$ cat src/rtl/enc_input_cond_pkg.sv
// Shared constants, state encodings and helpers for the encoder input conditioner.
package enc_input_cond_pkg;

  localparam int unsigned NUM_CHANNELS = 2;

  // Register map: [15:12] block select, [7:4] channel, [3:0] offset
  localparam logic [3:0] ADDR_MAIN    = 4'h2;
  localparam logic [3:0] OFF_ENC_STAT = 4'h8;
  localparam logic [3:0] OFF_ENC_FILT = 4'h9;

  localparam int unsigned GLITCH_W  = 16;
  localparam int unsigned ILLEGAL_W = 8;

  // Start-up sequencer states
  localparam logic [1:0] S_INIT = 2'd0;
  localparam logic [1:0] S_LOAD = 2'd1;
  localparam logic [1:0] S_RUN  = 2'd2;

  typedef struct packed {
    logic                 sticky;
    logic [ILLEGAL_W-1:0] illegal_cnt;
    logic [GLITCH_W-1:0]  glitch_cnt;
  } enc_stat_t;

  // Saturating add of a 0..3 increment to a glitch counter
  function automatic logic [GLITCH_W-1:0] sat_add_glitch(input logic [GLITCH_W-1:0] base,
                                                          input logic [1:0]          inc);
    logic [GLITCH_W:0] sum;
    sum = {1'b0, base} + {{(GLITCH_W-1){1'b0}}, inc};
    return sum[GLITCH_W] ? '1 : sum[GLITCH_W-1:0];
  endfunction

endpackage

$ cat src/rtl/enc_input_cond_line_filter.sv
// One encoder line: 2-FF synchroniser followed by a persistence filter.
// upd/glitch flag what the filter does on the coming edge so the parent can
// account for events on that same edge.
module enc_line_filter
  import enc_input_cond_pkg::*;
#(
  parameter int unsigned FILT_W = 4
) (
  input  logic              sysclk,
  input  logic              reset,
  input  logic              raw,
  input  logic              load,
  input  logic              run,
  input  logic [FILT_W-1:0] filt_len,
  output logic              filt,
  output logic              upd,
  output logic              glitch
);

  logic              sync1;
  logic              sync2;
  logic [FILT_W-1:0] cnt;

  assign upd    = run && (sync2 != filt) && (cnt >= filt_len);
  assign glitch = run && (sync2 == filt) && (cnt != '0);

  // Two-stage synchroniser for the asynchronous raw line
  always_ff @(posedge sysclk or posedge reset) begin
    if (reset) begin
      sync1 <= 1'b0;
      sync2 <= 1'b0;
    end else begin
      sync1 <= raw;
      sync2 <= sync1;
    end
  end

  // Persistence counter: accept a new level only after it has held for filt_len edges
  always_ff @(posedge sysclk or posedge reset) begin
    if (reset) begin
      filt <= 1'b0;
      cnt  <= '0;
    end else if (load) begin
      filt <= sync2;
      cnt  <= '0;
    end else if (run) begin
      if (sync2 != filt) begin
        if (cnt >= filt_len) begin
          filt <= sync2;
          cnt  <= '0;
        end else begin
          cnt <= cnt + 1'b1;
        end
      end else begin
        cnt <= '0;
      end
    end
  end

endmodule

$ cat src/rtl/enc_input_cond.sv
// Encoder input conditioner: start-up sequencer, per-line filters, illegal
// A/B transition detection, saturating status counters and register access.
module enc_input_cond
  import enc_input_cond_pkg::*;
#(
  parameter int unsigned       NUM_CH       = NUM_CHANNELS,
  parameter int unsigned       FILT_W       = 4,
  parameter logic [FILT_W-1:0] FILT_DEFAULT = FILT_W'(7)
) (
  input  logic          sysclk,
  input  logic          reset,
  input  logic [1:NUM_CH] enc_a_raw,
  input  logic [1:NUM_CH] enc_b_raw,
  output logic [1:NUM_CH] enc_a_filt,
  output logic [1:NUM_CH] enc_b_filt,
  output logic [1:NUM_CH] enc_err,
  input  logic [15:0]   reg_raddr,
  input  logic [15:0]   reg_waddr,
  output logic [31:0]   reg_rdata,
  input  logic [31:0]   reg_wdata,
  input  logic          reg_wen
);

  logic [1:0]        state;
  logic              init_cnt;
  logic              load;
  logic              run;
  logic [FILT_W-1:0] filt_len;
  logic              w_main;
  logic              stat_wr;
  logic              filt_wr;
  enc_stat_t         stat [1:NUM_CH];
  logic              unused_ok;

  assign load = (state == S_LOAD);
  assign run  = (state == S_RUN);

  assign w_main  = reg_wen && (reg_waddr[15:12] == ADDR_MAIN);
  assign stat_wr = w_main && (reg_waddr[3:0] == OFF_ENC_STAT);
  assign filt_wr = w_main && (reg_waddr[3:0] == OFF_ENC_FILT) && (reg_waddr[7:4] == 4'h0);

  assign unused_ok = ^{reg_raddr[11:8], reg_waddr[11:8], reg_wdata[31:FILT_W]};

  // Start-up: two cycles for the synchronisers to fill, one cycle to preload filters
  always_ff @(posedge sysclk or posedge reset) begin
    if (reset) begin
      state    <= S_INIT;
      init_cnt <= 1'b0;
    end else begin
      case (state)
        S_INIT: begin
          init_cnt <= 1'b1;
          if (init_cnt) state <= S_LOAD;
        end
        S_LOAD:  state <= S_RUN;
        default: state <= S_RUN;
      endcase
    end
  end

  // Filter length register, shared by every line
  always_ff @(posedge sysclk or posedge reset) begin
    if (reset) filt_len <= FILT_DEFAULT;
    else if (filt_wr) filt_len <= reg_wdata[FILT_W-1:0];
  end

  for (genvar ch = 1; ch <= NUM_CH; ch++) begin : g_ch
    logic      upd_a, upd_b, gl_a, gl_b;
    logic      illegal, clr, err_q;
    enc_stat_t stat_q, stat_nxt;

    enc_line_filter #(.FILT_W(FILT_W)) u_filt_a (
      .sysclk   (sysclk),
      .reset    (reset),
      .raw      (enc_a_raw[ch]),
      .load     (load),
      .run      (run),
      .filt_len (filt_len),
      .filt     (enc_a_filt[ch]),
      .upd      (upd_a),
      .glitch   (gl_a)
    );

    enc_line_filter #(.FILT_W(FILT_W)) u_filt_b (
      .sysclk   (sysclk),
      .reset    (reset),
      .raw      (enc_b_raw[ch]),
      .load     (load),
      .run      (run),
      .filt_len (filt_len),
      .filt     (enc_b_filt[ch]),
      .upd      (upd_b),
      .glitch   (gl_b)
    );

    assign illegal = upd_a && upd_b;
    assign clr     = stat_wr && (reg_waddr[7:4] == 4'(ch)) && reg_wdata[0];

    // Clear zeroes the base value first so an event on the same edge is still counted
    always_comb begin
      stat_nxt = clr ? '0 : stat_q;
      stat_nxt.glitch_cnt = sat_add_glitch(stat_nxt.glitch_cnt, {1'b0, gl_a} + {1'b0, gl_b});
      if (illegal) begin
        stat_nxt.sticky = 1'b1;
        if (stat_nxt.illegal_cnt != '1) stat_nxt.illegal_cnt = stat_nxt.illegal_cnt + 1'b1;
      end
    end

    // Status counters and one-cycle illegal-transition strobe
    always_ff @(posedge sysclk or posedge reset) begin
      if (reset) begin
        stat_q <= '0;
        err_q  <= 1'b0;
      end else begin
        stat_q <= stat_nxt;
        err_q  <= illegal;
      end
    end

    assign enc_err[ch] = err_q;
    assign stat[ch]    = stat_q;
  end

  // Combinational register read decode
  always_comb begin
    reg_rdata = '0;
    if (reg_raddr[15:12] == ADDR_MAIN) begin
      if ((reg_raddr[3:0] == OFF_ENC_FILT) && (reg_raddr[7:4] == 4'h0)) begin
        reg_rdata = 32'(filt_len);
      end else if (reg_raddr[3:0] == OFF_ENC_STAT) begin
        for (int unsigned ch = 1; ch <= NUM_CH; ch++) begin
          if (reg_raddr[7:4] == 4'(ch))
            reg_rdata = {stat[ch].sticky, 7'b0, stat[ch].illegal_cnt, stat[ch].glitch_cnt};
        end
      end
    end
  end

endmodule

$ cat config.mk
export PLATFORM = asap7
export DESIGN_NAME = enc_input_cond
export DESIGN_NICKNAME = d
export VERILOG_FILES = /design/src/rtl/enc_input_cond_pkg.sv /design/src/rtl/enc_input_cond_line_filter.sv /design/src/rtl/enc_input_cond.sv
export SDC_FILE = /design/constraint.sdc
export NUM_CORES = 1
export LEC_CHECK = 0
export BUFFER_PORTS_ARGS = -buffer_cell BUFx2_ASAP7_75t_R
export CAP_MARGIN = 15
export CELL_PAD_IN_SITES_DETAIL_PLACEMENT = 1
export CELL_PAD_IN_SITES_GLOBAL_PLACEMENT = 2
export CORE_MARGIN = 2
export CORE_UTILIZATION = 41
export CORNER = BC
export DETAILED_ROUTE_END_ITERATION = 12
export MAX_ROUTING_LAYER = M5
export PLACE_DENSITY = 0.95
export SLEW_MARGIN = 5
export SYNTH_ARGS = -nofsm -noshare
export SYNTH_HDL_FRONTEND = slang
export SYNTH_SLANG_ARGS = --single-unit
export TNS_END_PERCENT = 10
$ cat constraint.sdc
# times in ps, capacitances in fF
create_clock -name sysclk -period 710 [get_ports sysclk]
set_input_delay 106.5 -clock sysclk [delete_from_list [all_inputs] [get_ports sysclk]]
set_output_delay 106.5 -clock sysclk [all_outputs]
set_load 5 [all_outputs]
==> impl_metrics.py, run 1 <==
metrics = {
    "worst_setup_path": {
        "critPathRequiredTime_ps": 745,
        "slowest_stage": "OR4x1",
        "crit_path_start_kind": "flip-flop",
        "crit_type": "flip-flop to flip-flop",
        "critical_path.endpoint_type": "flip-flop",
        "reg2reg_depth": 11,
        "cp_cell_sequence": "INVx1, NAND2x1, OR3x1, FAx1, INVx2, OR4x1, OR4x1, OR4x1, OR4x1, OR4x1, NAND2x1",
        "path_max_fanout": 13,
        "worst_path_largest_cell_delay_ps": 83,
        "arrival_ps": 523,
        "cpMostUsedCell": "OR4x1",
    },
    "finish": {
        "fin_cells": 801,
        "diodes": 0,
        "utilization_pct": 47.46,
        "layout.nets": 767,
        "drive_gt1_share_pct": 31.47,
        "syn_to_final_growth_pct": 13.52,
    },
    "drt": {
        "first_pass_iters": 4,
        "vias": 5676,
        "drt-total-wl_um": 1786,
        "ant_nets": 0,
        "route.detailed.drc": 0,
        "via_per_inst": 7.086,
        "drt-initial-drc-count": 117,
        "wl_per_cell_um": 2.230,
    },
    "place": {
        "pre_cts_slack_ps": 196.0,
        "placement.io_buffers": 65,
        "globalplace.congestion": 0.6172,
        "dp_hpwl_um": 1350,
        "placed_cells": 785,
    },
    "floorplan": {
        "die_w_um": 17.96,
        "io_pins": 109,
        "die_y_um": 17.96,
        "die_area_um2": 322.5,
        "core.rowCount": 51,
        "core_area_um2": 191.1,
        "start_util_pct": 41.80,
    },
    "clock_tree": {
        "path_clk_slew_ps": 21,
        "ctsHoldBuffers": 0,
        "ctsRootBufferMaster": "BUFx4",
        "postCtsSetupRepairBufs": 0,
        "clock_sinks": 87,
        "cts_tree": "done",
        "cts_max_level": 3,
        "clockBufferDepth": 2,
        "cts_resized": 0,
        "cts-buffers-inserted": 9,
        "clock_latency_ps": 49,
    },
    "timing": {
        "tightest_slew_ps": 231.3,
        "skew_ps": 3.906,
        "min_period_ps": 487.7,
        "maxSlewViolCount": 0,
        "setup_tns_ps": 0,
        "final.setup.worst_slack_ps": 222.3,
        "maxSlewHeadroom_pct": 27.72,
        "finalCritPeriodShare_pct": 68.69,
        "hold_viol_final": 0,
        "rsz0062_at_grt": "false",
        "fmax_mhz": 2050,
        "setup_viol_count_final": 0,
        "hold_ws_ps": 31.46,
    },
    "synthesis": {
        "ys_seq_area_share_pct": 41.28,
        "synth_top_area_share_pct": 41.28,
        "ys_ff_latch": 87,
        "synth_commonest_cells": "DFFASRHQNx1, INVx1, NOR2x1",
        "synth.area.top_cells": "DFFASRHQNx1, OA22x2, NOR2x1, XNOR2x2, OR3x1",
        "yosysUniqueCellTypes": 37,
        "syn_area_per_cell_um2": 0.1424,
        "yosys.area.top_type": "DFFASRHQNx1",
        "async_reset_ff_share_pct": 100.0,
        "netlist_instances": 561,
        "syn_area_um2": 79.88,
        "yosysMostFrequentCell": "DFFASRHQNx1",
        "synth_ff_type": "DFFASRHQNx1",
        "yosys_warnings": 1,
    },
    "hold_path": {
        "hold_class": "flip-flop to flip-flop",
        "hold_depth": 1,
    },
    "global_routing": {
        "grt_pass1_wl_um": 2807,
        "grt_pass1_vias": 5463,
        "grt-ovfl-total": 0,
        "grt_use_total_pct": 8.683,
        "grt_start_max_net_pins": 59,
    },
    "flow_run": {
        "drv_cap": 0,
    },
    "power": {
        "peakVddDrop_v": 0.001866,
        "power.density_nw_per_um2": 5798,
        "leakage_nw": 47.49,
    },
    "outcome": {
        "status": "finished clean",
    },
}
[stage by stage]
step | power, mW | cell area (µm²)
floorplan | 0.3866 | 83.91
global placement | 0.4011 | 88.85
detailed placement | 0.4059 | 88.85
CTS | 0.5277 | 90.69
global route | 0.5421 | 90.69
finish | 0.5258 | 90.69
[worst max-delay path, delay by kind of cell (launching register included)]
family,cells,cell delay (ps)
AND/OR/NAND/NOR,8,322
flip-flops,1,71
buffers and inverters,2,43
adder cells (fa/ha/maj),1,28
[layout by cell type, fill, tap and decap left out, types with 3 or more instances in the layout]
| master | count |
|---|---|
| OA22x2 | 25 |
| OR3x1 | 34 |
| AND3x1 | 25 |
| AO211x2 | 3 |
| TIEHIx1 | 87 |
| OAI21x1 | 21 |
| MAJx2 | 3 |
| XNOR2x2 | 21 |
| NAND2x2 | 3 |
| OR2x2 | 29 |
| AO222x2 | 3 |
| AO22x1 | 4 |
| AO21x1 | 20 |
| NAND2x1 | 30 |
| INVx1 | 57 |
| OR4x1 | 23 |
| AOI21x1 | 8 |
| NOR2x1 | 39 |
| OA21x2 | 17 |
| OAI22x1 | 9 |
| TIELOx1 | 7 |
| DFFASRHQNx1 | 87 |
| BUFx4 | 9 |
| BUFx2 | 65 |
| OR5x1 | 9 |
| AND5x1 | 3 |
| XOR2x2 | 12 |
| AO32x1 | 3 |
| AND2x2 | 17 |
| AND4x1 | 7 |
[layout make-up]
cell class / count / area (µm²)
flip-flops and latches: 87 / 32.98
clock inverters: 5 / 0.4520
repair buffers: 67 / 4.913
clock buffers: 11 / 1.385
multi-input cells: 376 / 41.26
inverters: 59 / 2.610
fillers: 1254 / 100.4
well taps: 102 / 2.974
tie cells: 94 / 4.112
[path summary, 6_finish.rpt]
kind / from / endpoint / slack, ps
min in group asynchronous: reset / g_ch[2].err_q / 86
max: state[1] / g_ch[2].stat_q[1] / 222
max reg2reg: state[1] / g_ch[2].stat_q[1] / 222
min reg2reg: g_ch[2].u_filt_a.sync1 / g_ch[2].u_filt_a.sync2 / 31
min: g_ch[2].u_filt_a.sync1 / g_ch[2].u_filt_a.sync2 / 31
max in group asynchronous: reset / filt_len[2] / 512
[cell families after synthesis]
family                     after synthesis  share of synthesized area [%]
DFF                                     87                          41.28
adders and majority gates                5                          1.004
AOI/OAI and AO/OA                      118                          18.63
and+or+nand+nor                        220                          25.39
xor gates and xnor gates                33                          6.625
other                                    2                         0.1095
buffers and inverters                   96                          6.954
[flip-flops by register name, summed over array words and instances, names as in the netlist, 4 cells and up]
signal             count
filt_len               4
g_ch.stat_q           50
g_ch.u_filt_a.cnt      8
g_ch.u_filt_b.cnt      8
[layer usage]
metal  up-vias  track usage, %  wire length [µm]  part of all wire, %
M6           0               -                 0                    0
M3         264           14.43               937                   52
M1        2094               -                 -                    -
M2        3245           14.04               656                   37
M4          73           1.610               122                  6.8
M7           -               -                 0                    0
M5           0           2.143                69                  3.9
[power by group]
part	total (mW)	leakage (nW)	switching [mW]	internal [mW]
registers	0.244	10.2	0.0444	0.200
logic	0.158	35.8	0.0658	0.0920
clock network	0.124	1.48	0.0694	0.0542
No activity file was read; power rests on OpenSTA's default activity.
==> run 2: changes to the inputs <==
--- a/config.mk
+++ b/config.mk
@@ -5,16 +5,17 @@
 export SDC_FILE = /design/constraint.sdc
 export NUM_CORES = 1
 export LEC_CHECK = 0
+export ABC_AREA = 1
 export BUFFER_PORTS_ARGS = -buffer_cell BUFx2_ASAP7_75t_R
 export CAP_MARGIN = 15
 export CELL_PAD_IN_SITES_DETAIL_PLACEMENT = 1
 export CELL_PAD_IN_SITES_GLOBAL_PLACEMENT = 2
 export CORE_MARGIN = 2
-export CORE_UTILIZATION = 41
+export CORE_UTILIZATION = 34
 export CORNER = BC
 export DETAILED_ROUTE_END_ITERATION = 12
 export MAX_ROUTING_LAYER = M5
-export PLACE_DENSITY = 0.95
+export PLACE_DENSITY = 0.88
 export SLEW_MARGIN = 5
 export SYNTH_ARGS = -nofsm -noshare
 export SYNTH_HDL_FRONTEND = slang
==> constraint.sdc (replaced) <==
# times in ps, capacitances in fF
create_clock -name sysclk -period 430 [get_ports sysclk]
set_input_delay 64.5 -clock sysclk [delete_from_list [all_inputs] [get_ports sysclk]]
set_output_delay 64.5 -clock sysclk [all_outputs]
set_load 5 [all_outputs]
==> run 2 against run 1 <==
Hold slack worse by 21 ps. Utilization down 8.9 points. Register-to-register slack worse by 98 ps. Global-route usage down 0.82 points. Final cell count up 30%. Design area up 20%. Via count up 17%.
==> impl_metrics.py, run 2 <==
metrics = {
    "outcome": {
        "status": "finished clean",
    },
    "drt": {
        "drt-total-wl_um": 2147,
        "wl_per_cell_um": 2.057,
        "ant_nets": 0,
        "routedLengthm2_um": 891,
        "via_per_inst": 6.346,
        "vias": 6625,
        "route.detailed.drc": 0,
        "highest_layer": "M5",
        "route.m4.wl_um": 136,
        "dr_wl_m3_um": 1041,
        "first_pass_iters": 4,
        "drt-initial-drc-count": 139,
    },
    "timing": {
        "setup_tns_ps": 0,
        "finalCritPeriodShare_pct": 73.22,
        "final.setup.worst_slack_ps": 115.1,
        "fmax_mhz": 3176,
        "hold_viol_final": 0,
        "tightest_slew_ps": 142.7,
        "setup_viol_count_final": 0,
        "maxSlewViolCount": 0,
        "rsz0062_at_grt": "false",
        "min_period_ps": 314.9,
        "skew_ps": 4.657,
        "maxSlewHeadroom_pct": 55.40,
    },
    "clock_tree": {
        "path_clk_slew_ps": 23,
        "cts_resized": 0,
        "clockBufferDepth": 2,
        "clock_latency_ps": 51,
        "postCtsSetupRepairBufs": 0,
        "cts-buffers-inserted": 9,
        "ctsHoldBuffers": 0,
        "clock_sinks": 87,
        "cts_max_level": 3,
        "ctsRootBufferMaster": "BUFx4",
        "cts_tree": "done",
    },
    "finish": {
        "nFillCells": 1796,
        "diodes": 0,
        "layout_common_cells": "INVx1, NOR2x1, NAND2x1, DFFASRHQNx1, TIEHIx1",
        "final_common_cell": "INVx1",
        "syn_to_final_growth_pct": 11.30,
        "layout.nets": 988,
        "reg_top3": "g_ch.stat_q (50), g_ch.u_filt_a.cnt (8), g_ch.u_filt_b.cnt (8)",
        "largest_register_ffs": 50,
        "largest-register": "g_ch.stat_q",
        "drive_gt1_share_pct": 20.76,
    },
    "synthesis": {
        "syn_area_per_cell_um2": 0.1252,
        "yosys_warnings": 1,
        "async_reset_ff_share_pct": 100.0,
        "ys_seq_area_share_pct": 33.68,
        "netlist_instances": 782,
        "synth_top_area_share_pct": 33.68,
        "synth_ff_type": "DFFASRHQNx1",
        "yosys.area.top_type": "DFFASRHQNx1",
        "syn_area_um2": 97.93,
        "yosysUniqueCellTypes": 37,
        "ys_ff_latch": 87,
        "yosysMostFrequentCell": "INVx1",
        "synth_commonest_cells": "INVx1, NOR2x1, DFFASRHQNx1, NAND2x1, AOI21x1",
        "synth.area.top_cells": "DFFASRHQNx1, NOR2x1, NAND2x1, INVx1, XOR2x2",
    },
    "global_routing": {
        "grt_pass1_vias": 6535,
        "grt_pass1_wl_um": 3363,
        "grt_start_max_net_pins": 57,
        "grt_use_total_pct": 7.866,
        "grt-ovfl-total": 0,
    },
    "worst_setup_path": {
        "critical_path.endpoint_type": "flip-flop",
        "path_max_fanout": 11,
        "crit_path_start_kind": "input port",
        "crit_type": "input port to flip-flop",
        "critPathRequiredTime_ps": 466,
        "arrival_ps": 351,
    },
    "power": {
        "leakage_nw": 59.03,
        "power.density_nw_per_um2": 8068,
        "peakVddDrop_v": 0.002208,
    },
    "floorplan": {
        "core.rowCount": 62,
        "die_w_um": 20.97,
        "die_area_um2": 439.8,
        "die_y_um": 20.97,
        "start_util_pct": 34.61,
        "io_pins": 109,
        "core_area_um2": 282.9,
    },
    "hold_path": {
        "hold_class": "input port to flip-flop",
    },
    "flow_run": {
        "drv_cap": 0,
    },
    "place": {
        "dp_hpwl_um": 1679,
        "placement.io_buffers": 65,
        "globalplace.congestion": 0.6231,
        "pre_cts_slack_ps": 62.94,
    },
}
## run 2: final cells by class
type / count / area, µm² / share of cell area (%)
clock inverter: 4 / 0.3208 / 0.2943
clock buffer: 12 / 1.502 / 1.378
tap: 124 / 3.616 / 3.317
multi-input combinational: 508 / 54.88 / 50.35
tie: 94 / 4.112 / 3.772
sequential: 87 / 32.98 / 30.26
timing repair buffer: 68 / 5.059 / 4.642
inverter: 147 / 6.532 / 5.993
## run 2: worst max-delay path, cell delays in order
cell and delay (ps):
BUFx2 14, NOR2x2 9, INVx2 7, NOR2x2 10, INVx2 8, NOR2x2 23, NAND2x2 17, NAND2x1 13
FAx1 22, AND2x2 25, AND4x1 48, NAND2x2 18, NOR2x2 20, NAND3x2 28, NAND2x2 17
## run 2: cell families after synthesis
logic type,share of synthesized area (%)
AO/OA/AOI/OAI,16.60
XOR/XNOR,5.568
adder cells (fa/ha/maj),0.4169
buffers and inverters,10.20
flip-flops,33.68
other,0.08933
AND/OR/NAND/NOR,33.45
## run 2: layer usage
layer / GRT usage (%) / up-vias
M7: - / -
M6: - / 0
M5: 1.537 / 0
M4: 1.575 / 80
M3: 12.32 / 215
M2: 13.86 / 3732
M1: - / 2598
## run 2: through the flow
stage	total power, mW	cell area (µm²)	std cells	hold slack, ps	utilization, %
after CTS	0.8845	109.0	1044	9.128	38.52
final	0.8794	109.0	1044	10.93	38.52
after global routing	0.9121	109.0	1044	7.418	38.52
after global placement	0.6803	107.2	1028	30.99	37.88
after detailed placement	0.6843	107.2	1028	31.38	37.88
after floorplan	0.6436	102.0	874	30.83	-
## run 2: worst paths after layout
check | startpoint | endpoint | cells past startpoint | slack (ps)
hold / removal | enc_b_raw[2] | g_ch[2].u_filt_b.sync1 | 1 | 11
min in group asynchronous | reset | g_ch[1].u_filt_b.filt | 2 | 38
setup reg to reg | g_ch[1].u_filt_b.cnt[3] | g_ch[1].stat_q[8] | 9 | 124
hold reg to reg | g_ch[2].u_filt_b.sync1 | g_ch[2].u_filt_b.sync2 | 1 | 31
setup / recovery | reg_waddr[1] | g_ch[1].stat_q[8] | 15 | 115
max in group asynchronous | reset | g_ch[2].stat_q[21] | 3 | 304
## run 2: where the power goes
| group | total (mW) | switching, mW | internal [mW] | leakage (nW) |
|---|---|---|---|---|
| Combinational | 0.332 | 0.200 | 0.133 | 47.6 |
| Sequential | 0.344 | 0.0407 | 0.303 | 10.0 |
| Clock | 0.204 | 0.112 | 0.0919 | 1.45 |
| Total | 0.879 | 0.352 | 0.527 | 59.0 |
==> run 3: changes to the inputs <==
--- a/config.mk
+++ b/config.mk
@@ -11,11 +11,11 @@
 export CELL_PAD_IN_SITES_DETAIL_PLACEMENT = 1
 export CELL_PAD_IN_SITES_GLOBAL_PLACEMENT = 2
 export CORE_MARGIN = 2
-export CORE_UTILIZATION = 34
+export CORE_UTILIZATION = 38
 export CORNER = BC
 export DETAILED_ROUTE_END_ITERATION = 12
 export MAX_ROUTING_LAYER = M5
-export PLACE_DENSITY = 0.88
+export PLACE_DENSITY = 0.93
 export SLEW_MARGIN = 5
 export SYNTH_ARGS = -nofsm -noshare
 export SYNTH_HDL_FRONTEND = slang
==> constraint.sdc (replaced) <==
# times in ps, capacitances in fF
create_clock -name sysclk -period 300 [get_ports sysclk]
set_input_delay 45 -clock sysclk [delete_from_list [all_inputs] [get_ports sysclk]]
set_output_delay 45 -clock sysclk [all_outputs]
set_load 5 [all_outputs]
==> run 3 against run 2 <==
Total power is 44% higher. Clock power is 44% higher. Hold slack worse by 6.7 ps. Non-clock buffer count is 33 higher. Critical path depth is 6 lower. Worst setup slack worse by 94 ps. Utilization is 6.2 points higher. Combinational power is 46% higher. Critical path type is now flip-flop to flip-flop.
==> impl_metrics.py, run 3 (synthesized netlist as in run 2, its figures left out) <==
metrics = {
    "clock_tree": {
        "clock_latency_ps": 51,
        "clockBufferDepth": 2,
        "clock_sinks": 87,
        "cts_tree": "done",
        "ctsRootBufferMaster": "BUFx4",
        "postCtsSetupRepairBufs": 0,
        "cts-buffers-inserted": 9,
        "cts_resized": 0,
        "ctsHoldBuffers": 4,
        "cts_max_level": 3,
        "path_clk_slew_ps": 20,
    },
    "timing": {
        "hold_viol_final": 0,
        "setup_viol_count_final": 0,
        "finalCritPeriodShare_pct": 92.96,
        "maxSlewHeadroom_pct": 64.71,
        "setup_tns_ps": 0,
        "hold_ws_ps": 4.240,
        "fmax_mhz": 3586,
        "rsz0062_at_grt": "false",
        "tightest_slew_ps": 112.9,
        "maxSlewViolCount": 0,
        "skew_ps": 4.332,
        "min_period_ps": 278.9,
    },
    "finish": {
        "largest-register": "g_ch.stat_q",
        "layout_common_cells": "INVx1, NOR2x1, DFFASRHQNx1, TIEHIx1, NAND2x1",
        "reg_top3": "g_ch.stat_q (50), g_ch.u_filt_a.cnt (8), g_ch.u_filt_b.cnt (8)",
        "largest_register_ffs": 50,
        "drive_gt1_share_pct": 23.61,
        "utilization_pct": 44.74,
        "final_common_cell": "INVx1",
        "layout.nets": 1021,
        "diodes": 0,
        "syn_to_final_growth_pct": 14.35,
    },
    "floorplan": {
        "core.rowCount": 58,
        "io_pins": 109,
        "die_area_um2": 402.1,
        "die_y_um": 20.05,
        "die_w_um": 20.05,
        "start_util_pct": 39.13,
        "core_area_um2": 250.3,
    },
    "worst_setup_path": {
        "crit_type": "flip-flop to flip-flop",
        "arrival_ps": 315,
        "path_max_fanout": 12,
        "critPathRequiredTime_ps": 336,
        "critical_path.endpoint_type": "flip-flop",
        "crit_path_start_kind": "flip-flop",
        "rrSetupSlack_ps": 21,
    },
    "place": {
        "dp_hpwl_um": 1734,
        "placement.io_buffers": 65,
        "globalplace.congestion": 0.6059,
    },
    "drt": {
        "vias": 6803,
        "route.m4.wl_um": 117,
        "wl_per_cell_um": 2.010,
        "ant_nets": 0,
        "first_pass_iters": 4,
        "via_per_inst": 6.364,
        "routedLengthm2_um": 813,
        "drt-initial-drc-count": 85,
        "route.detailed.drc": 0,
        "dr_wl_m3_um": 1131,
        "drt-total-wl_um": 2149,
    },
    "global_routing": {
        "grt_start_max_net_pins": 61,
        "grt_pass1_vias": 6709,
        "grt-ovfl-total": 0,
        "grt_use_total_pct": 8.501,
        "grt_pass1_wl_um": 3445,
    },
    "hold_path": {
        "hold_class": "input port to flip-flop",
    },
    "outcome": {
        "status": "finished clean",
    },
    "power": {
        "leakage_nw": 63.32,
        "report.power.total_mw": 1.269,
        "power.density_nw_per_um2": 11340,
        "peakVddDrop_v": 0.004515,
    },
    "flow_run": {
        "drv_cap": 0,
    },
}
## run 3: area by class of cell
cell class	instances	area, µm²
Clock buffer	12	1.502
Tie cell	94	4.112
Fill cell	1685	138.3
Sequential cell	87	32.98
Multi-Input combinational cell	508	54.94
Tap cell	116	3.383
Timing Repair Buffer	101	8.179
Inverter	147	6.576
Clock inverter	4	0.3208
## run 3: routing by layer
| metal | track usage (%) | part of all wire, % | vias up |
|---|---|---|---|
| M2 | 13.82 | 38 | 3837 |
| M4 | 1.689 | 5.4 | 62 |
| M6 | - | 0 | 0 |
| M5 | 1.714 | 4.0 | 0 |
| M7 | - | 0 | - |
| M1 | - | - | 2664 |
| M3 | 14.28 | 53 | 240 |
## run 3: path summary, 6_finish.rpt
| path | from | end | depth (start not counted) |
|---|---|---|---|
| setup / recovery | g_ch[2].u_filt_a.sync2 | g_ch[2].stat_q[7] | 9 |
| hold / removal | enc_a_raw[2] | g_ch[2].u_filt_a.sync1 | 2 |
| setup reg to reg | g_ch[2].u_filt_a.sync2 | g_ch[2].stat_q[7] | 9 |
| hold reg to reg | g_ch[1].u_filt_a.sync1 | g_ch[1].u_filt_a.sync2 | 1 |
| max in group asynchronous | reset | g_ch[2].stat_q[14] | 3 |
| min in group asynchronous | reset | g_ch[1].u_filt_a.cnt[2] | 2 |
## run 3: per-stage QoR
step           setup slack (ps)  instance area, µm²  instances
2_1_floorplan            -14.03               102.3        874
3_3_place_gp             -4.245               109.9       1049
3_5_place_dp             -4.773               109.9       1049
4_1_cts                   20.91               112.0       1069
5_1_grt                   10.38               112.0       1069
6_report                  21.11               112.0       1069
## run 3: worst max-delay path: stages, from the launching register on
cell and delay, ps:
DFFASRHQNx1 49, XOR2x2 27, OR4x1 33, FAx1 22
INVx1 11, NOR2x1 10, AND4x1 40, BUFx3 25
NAND3x2 24, NAND2x1 18
## run 3: report_power, final
group	switching (mW)	leakage [nW]	internal [mW]
logic	0.291	51.9	0.193
clock network	0.162	1.45	0.132
registers	0.0572	10.0	0.434
total	0.511	63.3	0.759
